## config.mk

```make
export PLATFORM = ihp-sg13g2
export DESIGN_NAME = lfsr_uart_tx
export DESIGN_NICKNAME = d
export VERILOG_FILES = /design/src/rtl/lfsr_uart_pkg.sv /design/src/rtl/lfsr_uart_tx_baud.sv /design/src/rtl/lfsr_uart_tx.sv
export SDC_FILE = /design/constraint.sdc
export NUM_CORES = 1
export LEC_CHECK = 0
export ABC_AREA = 1
export BUFFER_PORTS_ARGS = -buffer_cell sg13g2_buf_2
export CAP_MARGIN = 20
export CORE_ASPECT_RATIO = 2
export CORE_MARGIN = 17
export CORE_UTILIZATION = 55
export DETAILED_ROUTE_END_ITERATION = 6
export MAX_ROUTING_LAYER = Metal4
export PLACE_DENSITY = 0.85
export SYNTH_ARGS = -nofsm -noshare
export SYNTH_HDL_FRONTEND = slang
export SYNTH_HIERARCHICAL = 1
export SYNTH_SLANG_ARGS = --single-unit
```

## constraint.sdc

```tcl
create_clock -name clk -period 1.95 [get_ports clk]
set_input_delay 0.2925 -clock clk [delete_from_list [all_inputs] [get_ports clk]]
set_output_delay 0.2925 -clock clk [all_outputs]
set_load 0.1 [all_outputs]
```

## src/rtl/lfsr_uart_pkg.sv

```systemverilog
// Shared FSM encoding and framing constants for the LFSR UART transmitter.
package lfsr_uart_pkg;

  typedef enum logic [1:0] {
    IDLE,
    START_BIT,
    DATA_BITS,
    STOP_BIT
  } state_t;

  localparam int BITS_PER_BYTE = 8;
  localparam int FRAME_BITS    = 10;

endpackage

```

## src/rtl/lfsr_uart_tx_baud.sv

```systemverilog
// Bit-period counter: one-cycle tick every CLKS_PER_BIT enabled cycles.
module uart_baud_tick #(
  parameter int CLKS_PER_BIT = 434
) (
  input  logic clk,
  input  logic clr,
  input  logic en,
  output logic tick
);

  localparam int W = (CLKS_PER_BIT > 1) ? $clog2(CLKS_PER_BIT) : 1;
  localparam logic [W-1:0] LAST = W'(CLKS_PER_BIT - 1);

  logic [W-1:0] cnt;

  assign tick = en && (cnt == LAST);

  // Held at zero while disabled so every bit period starts fresh.
  always_ff @(posedge clk or posedge clr) begin
    if (clr) begin
      cnt <= '0;
    end else if (!en || tick) begin
      cnt <= '0;
    end else begin
      cnt <= cnt + W'(1);
    end
  end

endmodule

```

## src/rtl/lfsr_uart_tx.sv

```systemverilog
// 8N1 serializer for the LFSR packer word, MSB byte first, bits LSB first.
module lfsr_uart_tx
  import lfsr_uart_pkg::*;
#(
  parameter int CLKS_PER_BIT = 434,
  parameter int NUM_BYTES    = 8
) (
  input  logic        clk,
  input  logic        clr,
  input  logic        start,
  input  logic [63:0] data_in,
  output logic        ready,
  output logic        tx,
  output logic        done,
  output logic [2:0]  byte_idx
);

  localparam logic [2:0] LAST_BYTE = 3'(NUM_BYTES - 1);
  localparam logic [2:0] LAST_BIT  = 3'(BITS_PER_BYTE - 1);

  state_t      state, state_n;
  logic [63:0] shreg, shreg_n;
  logic [2:0]  bit_cnt, bit_cnt_n;
  logic [2:0]  idx_n;
  logic        done_n;
  logic        tick;
  logic        baud_en;
  logic [7:0]  cur_byte;

  assign baud_en  = (state != IDLE);
  assign cur_byte = shreg[63:56];
  assign ready    = (state == IDLE);

  uart_baud_tick #(
    .CLKS_PER_BIT(CLKS_PER_BIT)
  ) u_baud (
    .clk (clk),
    .clr (clr),
    .en  (baud_en),
    .tick(tick)
  );

  always_ff @(posedge clk or posedge clr) begin
    if (clr) begin
      state    <= IDLE;
      shreg    <= '0;
      bit_cnt  <= '0;
      byte_idx <= '0;
      done     <= 1'b0;
    end else begin
      state    <= state_n;
      shreg    <= shreg_n;
      bit_cnt  <= bit_cnt_n;
      byte_idx <= idx_n;
      done     <= done_n;
    end
  end

  // tx is decoded from state so clr forces the line idle immediately.
  always_comb begin
    state_n   = state;
    shreg_n   = shreg;
    bit_cnt_n = bit_cnt;
    idx_n     = byte_idx;
    done_n    = 1'b0;
    tx        = 1'b1;
    unique case (state)
      IDLE: begin
        if (start) begin
          state_n   = START_BIT;
          shreg_n   = data_in;
          bit_cnt_n = '0;
          idx_n     = '0;
        end
      end
      START_BIT: begin
        tx = 1'b0;
        if (tick) begin
          state_n = DATA_BITS;
        end
      end
      DATA_BITS: begin
        tx = cur_byte[bit_cnt];
        if (tick) begin
          if (bit_cnt == LAST_BIT) begin
            state_n   = STOP_BIT;
            bit_cnt_n = '0;
          end else begin
            bit_cnt_n = bit_cnt + 3'd1;
          end
        end
      end
      STOP_BIT: begin
        if (tick) begin
          if (byte_idx == LAST_BYTE) begin
            state_n = IDLE;
            idx_n   = '0;
            shreg_n = '0;
            done_n  = 1'b1;
          end else begin
            state_n = START_BIT;
            idx_n   = byte_idx + 3'd1;
            shreg_n = {shreg[55:0], 8'h00};
          end
        end
      end
      default: begin
        state_n = IDLE;
      end
    endcase
  end

endmodule

```

==> results of run 1 <==
## critical path, stage by stage (launching register included)
cell and delay [ns]:
dfrbpq_1 0.22, nor2_2 0.09, inv_1 0.07, inv_1 0.06, nor4_2 0.16, nand2_1 0.14, inv_1 0.05, inv_1 0.08
nor2_2 0.09, inv_1 0.07, nand2_2 0.07, buf_1 0.15, buf_2 0.14, buf_1 0.13, nor2_1 0.06, a21oi_1 0.07
## cell families after synthesis
kind of cell           Yosys count
buffers and inverters           58
flip-flops                      82
AO/OA/AOI/OAI                   79
AND/OR/NAND/NOR                302
## sequential cells by signal, summed over array words and instances, names as in the netlist
name / count
shreg: 64
byte_idx: 3
u_baud/cnt: 9
state: 2
done: 1
bit_cnt: 3
## timing repair
action                                  4_1_cts  5_1_grt
hold buffers                                  0        0
resized for setup                             0        1
endpoints found under the hold margin         0        0
endpoints found under the setup margin        0        5
## Yosys cell counts, drive strengths merged
cell	n
inv	32
dfrbpq	82
nand2b	1
nand3	11
buf	26
nand2	145
nor3	8
nand4	1
nor2b	57
nor4	2
a21oi	63
and2	2
nor2	75
o21ai	16
## per-layer routing
layer	up-vias	wire, um
Metal5	-	0
Metal4	0	765
Metal3	116	5630
Metal2	1690	8770
Metal1	1961	-
## final cells by class
cell class,instances,area [um2],share of cell area
sequential,82,4020,0.431
multi-input combinational,381,3260,0.349
timing repair buffer,124,1050,0.112
clock buffer,17,749,0.0804
inverter,32,180,0.0193
clock inverter,14,76.2,0.00817
## stage by stage
step | area, um2 | hold WS, ns | cells | setup slack (ns)
finish | 9320 | 0.166 | 650 | 0.152
global route | 9320 | 0.144 | 650 | 0.0179
CTS | 9310 | 0.146 | 650 | 0.124
detailed placement | 8490 | 0.294 | 619 | 0.180
global placement | 8490 | 0.286 | 619 | 0.341
floorplan | 7870 | 0.271 | 521 | 0.179
## power by group
part	switching (W)	internal, W
Clock	0.000550	0.00125
Sequential	0	0.00209
Combinational	0.0000445	0.0000789
## worst paths after layout
kind	from	end	slack, ns	cells past startpoint
worst min-delay path	data_in[2]	shreg[2]$_DFFE_PP0P_	0.17	3
max in group asynchronous	clr	shreg[0]$_DFFE_PP0P_	1.15	4
worst max register to register	state[0]$_DFFE_PP0P_	shreg[23]$_DFFE_PP0P_	0.15	15
worst max-delay path	state[0]$_DFFE_PP0P_	shreg[23]$_DFFE_PP0P_	0.15	15
worst min register to register	shreg[28]$_DFFE_PP0P_	shreg[28]$_DFFE_PP0P_	0.30	2
min in group asynchronous	clr	u_baud/cnt[5]$_DFF_PP0_	0.27	2
==> impl_metrics.py, run 1 <==
metrics = {
    "finish": {
        "drive_gt1_frac": 0.228,
        "final_cell_mix": "nand2_1, dfrbpq_1, buf_2, nor2_1, a21oi_1",
        "synthToLayoutAreaGrowth_pct": 18.4,
        "nNetsFinal": 705,
        "final_common_cell": "nand2_1",
        "nFillCells": 691,
        "final_util": 0.667,
        "antennaDiodeCount": 0,
    },
    "yosys": {
        "synth_compound_area_frac": 0.0910,
        "synth_top_area_share": 0.510,
        "synthSimpleGateAreaFrac": 0.321,
        "synth_nets": 588,
        "synth_cell_types": 22,
        "syn_inst": 521,
        "synth_xor_area_frac": 0,
        "ys_seq_area_frac": 0.510,
        "ys_warn_count": 4,
        "synth_comb_area_leader": "simple AND/OR/NAND/NOR gates",
        "yosysTopAreaCell": "dfrbpq_1",
        "muxShareOfSynthArea": 0,
        "synth.area.top_cells": "dfrbpq_1, nand2_1, a21oi_1",
        "syn_area_mm2": 0.00787,
        "syn_avg_cell_area_um2": 15.1,
        "ys_ff_latch": 82,
    },
    "critical_path": {
        "crit_path_end_kind": "register",
        "worstPathRequired_ns": 2.12,
        "critPathMaxFanout": 7,
        "critical_path_class": "reg -> reg",
        "worst_setup_path_start_kind": "register",
        "cp.arrival_ns": 1.96,
    },
    "clocking": {
        "cts.path.max_buffers": 2,
        "clkSlewWorstSetupHoldPaths_ns": 0.03,
        "post-cts-setup-buffers": 0,
        "cts_tree": "done",
        "root_buffer": "buf_8",
        "cts_made_buffers": 17,
        "cts_max_level": 4,
        "cts.sinks": 82,
        "insertion_delay_ns": 0.29,
    },
    "placed_design": {
        "io_buffers": 72,
        "gp_congestion": 0.684,
        "dp_hpwl_mm": 11.9,
    },
    "die": {
        "design.die.area_mm2": 0.0241,
        "die_w_um": 119,
        "start_util": 0.564,
        "num_rows": 44,
        "tap_cells": 0,
        "core_mm2": 0.0140,
        "dieHeight_um": 203,
        "io_pins": 73,
    },
    "global_routing": {
        "metal4_usage": 0.00153,
        "grt_pass1_vias": 3858,
        "metal3_usage": 0.118,
        "grt_remaining_overflow": 0,
        "use_metal2": 0.261,
        "grt_max_degree": 17,
        "grt_pass1_wl_mm": 24.5,
        "grt_use_total": 0.126,
        "antenna_found_initial": 0,
        "busiest_layer": "Metal2",
    },
    "timing": {
        "final.setup.tns_ns": 0,
        "setup_viol_count_final": 0,
        "period_needed_ns": 1.80,
        "fanout_violations": 1,
        "tightest_slew_ns": 0.278,
        "finalMaxSlewViolations": 0,
        "rsz0062_at_grt": "no",
        "finalCritPeriodShare": 0.922,
        "clock_skew_ns": 0.00289,
        "fmax_mhz": 556,
        "max_slew_margin": 0.889,
        "hold_viol": 0,
    },
    "drt": {
        "wl_mm": 15.2,
        "drt_iter0_drc": 259,
        "firstDrtPassIters": 4,
        "avgRoutedWirePerCell_um": 23.3,
        "routed_via_density": 5.80,
        "vias": 3767,
        "drc": 0,
        "ant_nets": 0,
    },
    "worst_hold_path": {
        "min_path_type": "in -> reg",
    },
    "pwr": {
        "power.total_w": 0.00402,
        "powerDensity_mw_per_mm2": 431,
        "peakVddDrop_uv": 21000,
        "leakagePower_nw": 354,
    },
    "run_status": {
        "status": "finished, violations left",
        "violations": "max-fanout violations",
    },
    "job": {
        "cap_violations": 0,
    },
}
No activity file was read; power rests on OpenSTA's default activity.
==> run 2: changes to the inputs <==
CORE_UTILIZATION = 57   (was 55)
PLACE_DENSITY = 0.88   (was 0.85)
==> run 2 against run 1 <==
  * The run still ends with max-fanout violations unresolved
  * Die area shrank 2.7%
  * Cell area unchanged
  * Via count increased by 3.0%
  * Worst hold slack improved by 0.0067 ns
  * Sequential share of layout area unchanged
  * Power fell by 0.12%
  * Highest routed layer unchanged
==> impl_metrics.py, run 2 (synthesis gave the netlist of run 1 again) <==
metrics = {
    "run_status": {
        "status": "finished, violations left",
        "violations": "max-fanout violations",
    },
    "clocking": {
        "cts.path.max_buffers": 2,
        "clkSlewWorstSetupHoldPaths_ns": 0.03,
        "cts.sinks": 82,
        "insertion_delay_ns": 0.29,
        "cts_max_level": 4,
        "cts_made_buffers": 17,
        "cts_tree": "done",
        "cts_hold_buffers": 0,
        "post-cts-setup-buffers": 0,
        "cts_resized": 0,
        "root_buffer": "buf_8",
    },
    "critical_path": {
        "crit_path_end_kind": "register",
        "critPathMaxFanout": 8,
        "cp.arrival_ns": 1.99,
        "r2r_start": "state[1]$_DFFE_PP0P_",
        "critical_path_class": "reg -> reg",
        "worstPathRequired_ns": 2.11,
        "r2r-end": "shreg[55]$_DFFE_PP0P_",
        "r2r_slack_ns": 0.12,
        "reg2reg_depth": 15,
        "worst_setup_path_start_kind": "register",
    },
    "finish": {
        "largest-register": "shreg",
        "reg.largest.list": "shreg x64, u_baud/cnt x9",
        "synthToLayoutAreaGrowth_pct": 18.4,
        "nNetsFinal": 705,
        "largest_reg_flops": 64,
        "antennaDiodeCount": 0,
        "drive_gt1_frac": 0.228,
        "final_cell_mix": "nand2_1, dfrbpq_1, buf_2, nor2_1, a21oi_1",
        "fin_area_mm2": 0.00932,
        "final_common_cell": "nand2_1",
    },
    "placed_design": {
        "io_buffers": 72,
        "dpl_cell_area_mm2": 0.00848,
        "gp_congestion": 0.642,
        "dp_hpwl_mm": 12.4,
    },
    "global_routing": {
        "grt_pass1_vias": 3758,
        "busiest_layer": "Metal2",
        "use_metal2": 0.308,
        "metal3_usage": 0.115,
        "grt_remaining_overflow": 0,
        "grt_max_degree": 17,
        "antenna_found_initial": 0,
        "grt_pass1_wl_mm": 25.5,
        "metal4_usage": 0.00267,
        "grt_use_total": 0.139,
    },
    "drt": {
        "drt_iter0_drc": 335,
        "drc": 0,
        "routed_via_density": 5.97,
        "firstDrtPassIters": 5,
        "avgRoutedWirePerCell_um": 25.0,
        "vias": 3880,
        "ant_nets": 0,
        "wl_mm": 16.2,
    },
    "die": {
        "design.die.area_mm2": 0.0234,
        "num_rows": 43,
        "core_mm2": 0.0134,
        "tap_cells": 0,
        "start_util": 0.587,
        "dieHeight_um": 200,
        "die_w_um": 117,
        "io_pins": 73,
    },
    "timing": {
        "whs_ns": 0.173,
        "max_slew_margin": 0.887,
        "tightest_slew_ns": 0.283,
        "finalCritPeriodShare": 0.936,
        "fanout_violations": 1,
        "finalMaxSlewViolations": 0,
        "setup_viol_count_final": 0,
        "hold_viol": 0,
        "fmax_mhz": 548,
        "final.setup.tns_ns": 0,
        "clock_skew_ns": 0.00525,
        "period_needed_ns": 1.83,
    },
    "worst_hold_path": {
        "min_path_type": "in -> reg",
        "holdPathEnd": "shreg[2]$_DFFE_PP0P_",
        "min-delay-start": "data_in[2]",
        "holdPathStages": 3,
    },
    "pwr": {
        "powerDensity_mw_per_mm2": 430,
        "peakVddDrop_uv": 3640,
        "power.total_w": 0.00401,
        "leakagePower_nw": 319,
    },
    "job": {
        "cap_violations": 0,
    },
}
-- run 2: cell counts in the layout (fill, tap and decap cells not counted) --
No cell type changed its count.
-- run 2: layer usage --
metal,wire [um],vias to the layer above
Metal2,9660,1769
Metal4,1030,0
Metal3,5560,158
Metal5,0,-
Metal1,-,1953
-- run 2: worst max-delay path by stage --
| stage | from | to | cells after the start |
|---|---|---|---|
| after global placement | state[0]$_DFFE_PP0P_ | shreg[8]$_DFFE_PP0P_ | 14 |
| final | state[1]$_DFFE_PP0P_ | shreg[55]$_DFFE_PP0P_ | 15 |
| after global routing | state[1]$_DFFE_PP0P_ | shreg[63]$_DFFE_PP0P_ | 14 |
| after detailed placement | state[0]$_DFFE_PP0P_ | shreg[37]$_DFFE_PP0P_ | 14 |
| after floorplan | clr | bit_cnt[0]$_DFFE_PP0P_ | 1 |
| after CTS | state[1]$_DFFE_PP0P_ | shreg[37]$_DFFE_PP0P_ | 14 |
-- run 2: layout make-up --
class / count / area, um2
multi-input combinational: 381 / 3260
inverter: 32 / 180
clock inverter: 14 / 76.2
sequential: 82 / 4020
timing repair buffer: 124 / 1050
fill: 654 / 4100
clock buffer: 17 / 749
-- run 2: critical path, cell delays in order, from the launching register on --
cell	delay (ns)
dfrbpq_1	0.25
nor2_2	0.10
inv_1	0.06
inv_1	0.07
nor4_2	0.18
nand2_1	0.12
inv_1	0.06
inv_1	0.08
nor2_2	0.10
inv_1	0.09
nand2_2	0.10
inv_4	0.06
buf_2	0.12
buf_1	0.16
nor2b_2	0.07
a21oi_1	0.08
-- run 2: stage by stage --
| stage | worst slack [ns] | cells | util |
|---|---|---|---|
| floorplan | 0.179 | 521 | - |
| global placement | 0.339 | 619 | 0.632 |
| detailed placement | 0.194 | 619 | 0.632 |
| CTS | 0.0958 | 650 | 0.693 |
| global route | -0.0373 | 650 | 0.695 |
| finish | 0.124 | 650 | 0.695 |
-- run 2: power breakdown --
group | switching (W) | internal (W)
registers | 0 | 0.00209
logic | 0.0000454 | 0.0000785
clock network | 0.000545 | 0.00125
==> run 3: changes to the inputs <==
CORE_ASPECT_RATIO = 0.8   (was 2)
==> run 3 against run 2 <==
  * The run still ends with max-fanout violations unresolved
  * Register-to-register slack improved by 0.02 ns
  * Cell area shrank 3.8%
  * Worst setup slack improved by 0.016 ns
  * Largest cell class unchanged
==> impl_metrics.py, run 3 (synthesis gave the netlist of run 1 again) <==
metrics = {
    "drt": {
        "avgRoutedWirePerCell_um": 22.9,
        "vias": 3716,
        "firstDrtPassIters": 4,
        "routed_via_density": 5.70,
        "drc": 0,
        "wl_mm": 15.0,
        "drt_iter0_drc": 192,
        "ant_nets": 0,
    },
    "finish": {
        "synthToLayoutAreaGrowth_pct": 13.9,
        "final_cell_mix": "nand2_1, dfrbpq_1, buf_2, nor2_1, a21oi_1",
        "reg.largest.list": "shreg x64, u_baud/cnt x9",
        "antennaDiodeCount": 0,
        "drive_gt1_frac": 0.222,
        "largest_reg_flops": 64,
        "nNetsFinal": 707,
        "largest-register": "shreg",
        "final_common_cell": "nand2_1",
    },
    "clocking": {
        "cts_made_buffers": 17,
        "post-cts-setup-buffers": 0,
        "clkSlewWorstSetupHoldPaths_ns": 0.03,
        "insertion_delay_ns": 0.34,
        "cts.sinks": 82,
        "cts.path.max_buffers": 2,
        "cts_tree": "done",
        "root_buffer": "buf_4",
        "cts_max_level": 4,
    },
    "timing": {
        "tightest_slew_ns": 0.320,
        "rsz0062_at_grt": "no",
        "fmax_mhz": 552,
        "finalMaxSlewViolations": 0,
        "max_slew_margin": 0.872,
        "fanout_violations": 1,
        "period_needed_ns": 1.81,
        "setup_viol_count_final": 0,
        "worst_slack_ns": 0.140,
        "finalCritPeriodShare": 0.928,
        "clock_skew_ns": 0.00667,
        "hold_viol": 0,
        "final.setup.tns_ns": 0,
    },
    "global_routing": {
        "grt_pass1_wl_mm": 24.4,
        "grt_max_degree": 17,
        "grt_use_total": 0.127,
        "antenna_found_initial": 0,
        "grt_remaining_overflow": 0,
        "grt_pass1_vias": 3894,
    },
    "critical_path": {
        "cp-endpoint": "shreg[30]$_DFFE_PP0P_",
        "worst_setup_path_start_kind": "register",
        "critical_path_class": "reg -> reg",
        "critPathMaxFanout": 8,
        "cp.arrival_ns": 2.03,
        "crit_path_end_kind": "register",
        "startpoint": "state[1]$_DFFE_PP0P_",
        "reg2reg_depth": 15,
        "r2r-end": "shreg[30]$_DFFE_PP0P_",
        "r2r_start": "state[1]$_DFFE_PP0P_",
        "worstPathRequired_ns": 2.17,
        "r2r_slack_ns": 0.14,
    },
    "die": {
        "num_rows": 27,
        "design.die.area_mm2": 0.0230,
        "io_pins": 73,
        "tap_cells": 0,
        "core_mm2": 0.0134,
        "dieHeight_um": 139,
        "start_util": 0.589,
        "die_w_um": 165,
    },
    "pwr": {
        "peakVddDrop_uv": 8140,
        "leakagePower_nw": 329,
        "powerDensity_mw_per_mm2": 369,
    },
    "run_status": {
        "status": "finished, violations left",
        "violations": "max-fanout violations",
    },
    "placed_design": {
        "pre_cts_slack_ns": 0.127,
        "dp_hpwl_mm": 12.0,
        "io_buffers": 72,
        "gp_congestion": 0.663,
    },
    "job": {
        "cap_violations": 0,
    },
    "worst_hold_path": {
        "min_path_type": "in -> reg",
    },
}
[run 3: power by group]
group          total [W]  switching, W  internal (W)
clock network    0.00109      0.000453      0.000641
logic           0.000122     0.0000434     0.0000788
registers        0.00209             0       0.00209
total            0.00331      0.000496       0.00281
[run 3: worst max-delay path, stage by stage (launching register included)]
cell      delay, ns
dfrbpq_1       0.23
nor2_2         0.09
inv_1          0.07
inv_1          0.05
nor4_1         0.19
nand2_1        0.14
inv_1          0.05
inv_1          0.08
nor2_2         0.09
inv_1          0.06
nand2_2        0.07
buf_2          0.14
buf_1          0.15
buf_2          0.14
nor2_1         0.05
a21oi_1        0.06
[run 3: per-stage QoR]
| step | cell area, um2 | cells | util | hold WS (ns) | power (W) |
|---|---|---|---|---|---|
| after floorplan | 7870 | 521 | - | 0.271 | 0.00218 |
| after global placement | 8500 | 621 | 0.635 | 0.286 | 0.00223 |
| after detailed placement | 8500 | 621 | 0.635 | 0.290 | 0.00223 |
| after CTS | 8960 | 652 | 0.670 | 0.109 | 0.00332 |
| after global routing | 8970 | 652 | 0.670 | 0.0888 | 0.00340 |
| final | 8970 | 652 | 0.670 | 0.118 | 0.00331 |
[run 3: metal layers]
metal	vias up	GRT usage	part of all wire	wire length (um)
Metal3	72	0.143	0.43	6390
Metal4	0	0.00175	0.026	391
Metal1	1959	-	-	-
Metal2	1685	0.234	0.55	8170
Metal5	-	-	0	0
[run 3: area by class of cell]
cell class	count	area (um2)
Clock buffer	17	392
Clock inverter	14	76.2
Fill cell	671	4410
Inverter	32	180
Multi-Input combinational cell	381	3250
Sequential cell	82	4020
Timing Repair Buffer	126	1060
[run 3: how the worst min path moves through the flow]
stage                     cells past startpoint                 endpoint                    start  slack [ns]
final                                         3     shreg[0]$_DFFE_PP0P_               data_in[0]        0.12
after detailed placement                      1  u_baud/cnt[0]$_DFF_PP0_  u_baud/cnt[0]$_DFF_PP0_        0.29
after global routing                          3     shreg[0]$_DFFE_PP0P_               data_in[0]        0.09
after floorplan                               1  u_baud/cnt[0]$_DFF_PP0_  u_baud/cnt[0]$_DFF_PP0_        0.27
after CTS                                     3     shreg[0]$_DFFE_PP0P_               data_in[0]        0.11
after global placement                        1  u_baud/cnt[0]$_DFF_PP0_  u_baud/cnt[0]$_DFF_PP0_        0.29
[run 3: repair_timing]
action	4_1_cts	5_1_grt
endpoints found under the setup margin	0	6
hold buffers	0	0
resized for setup	0	2
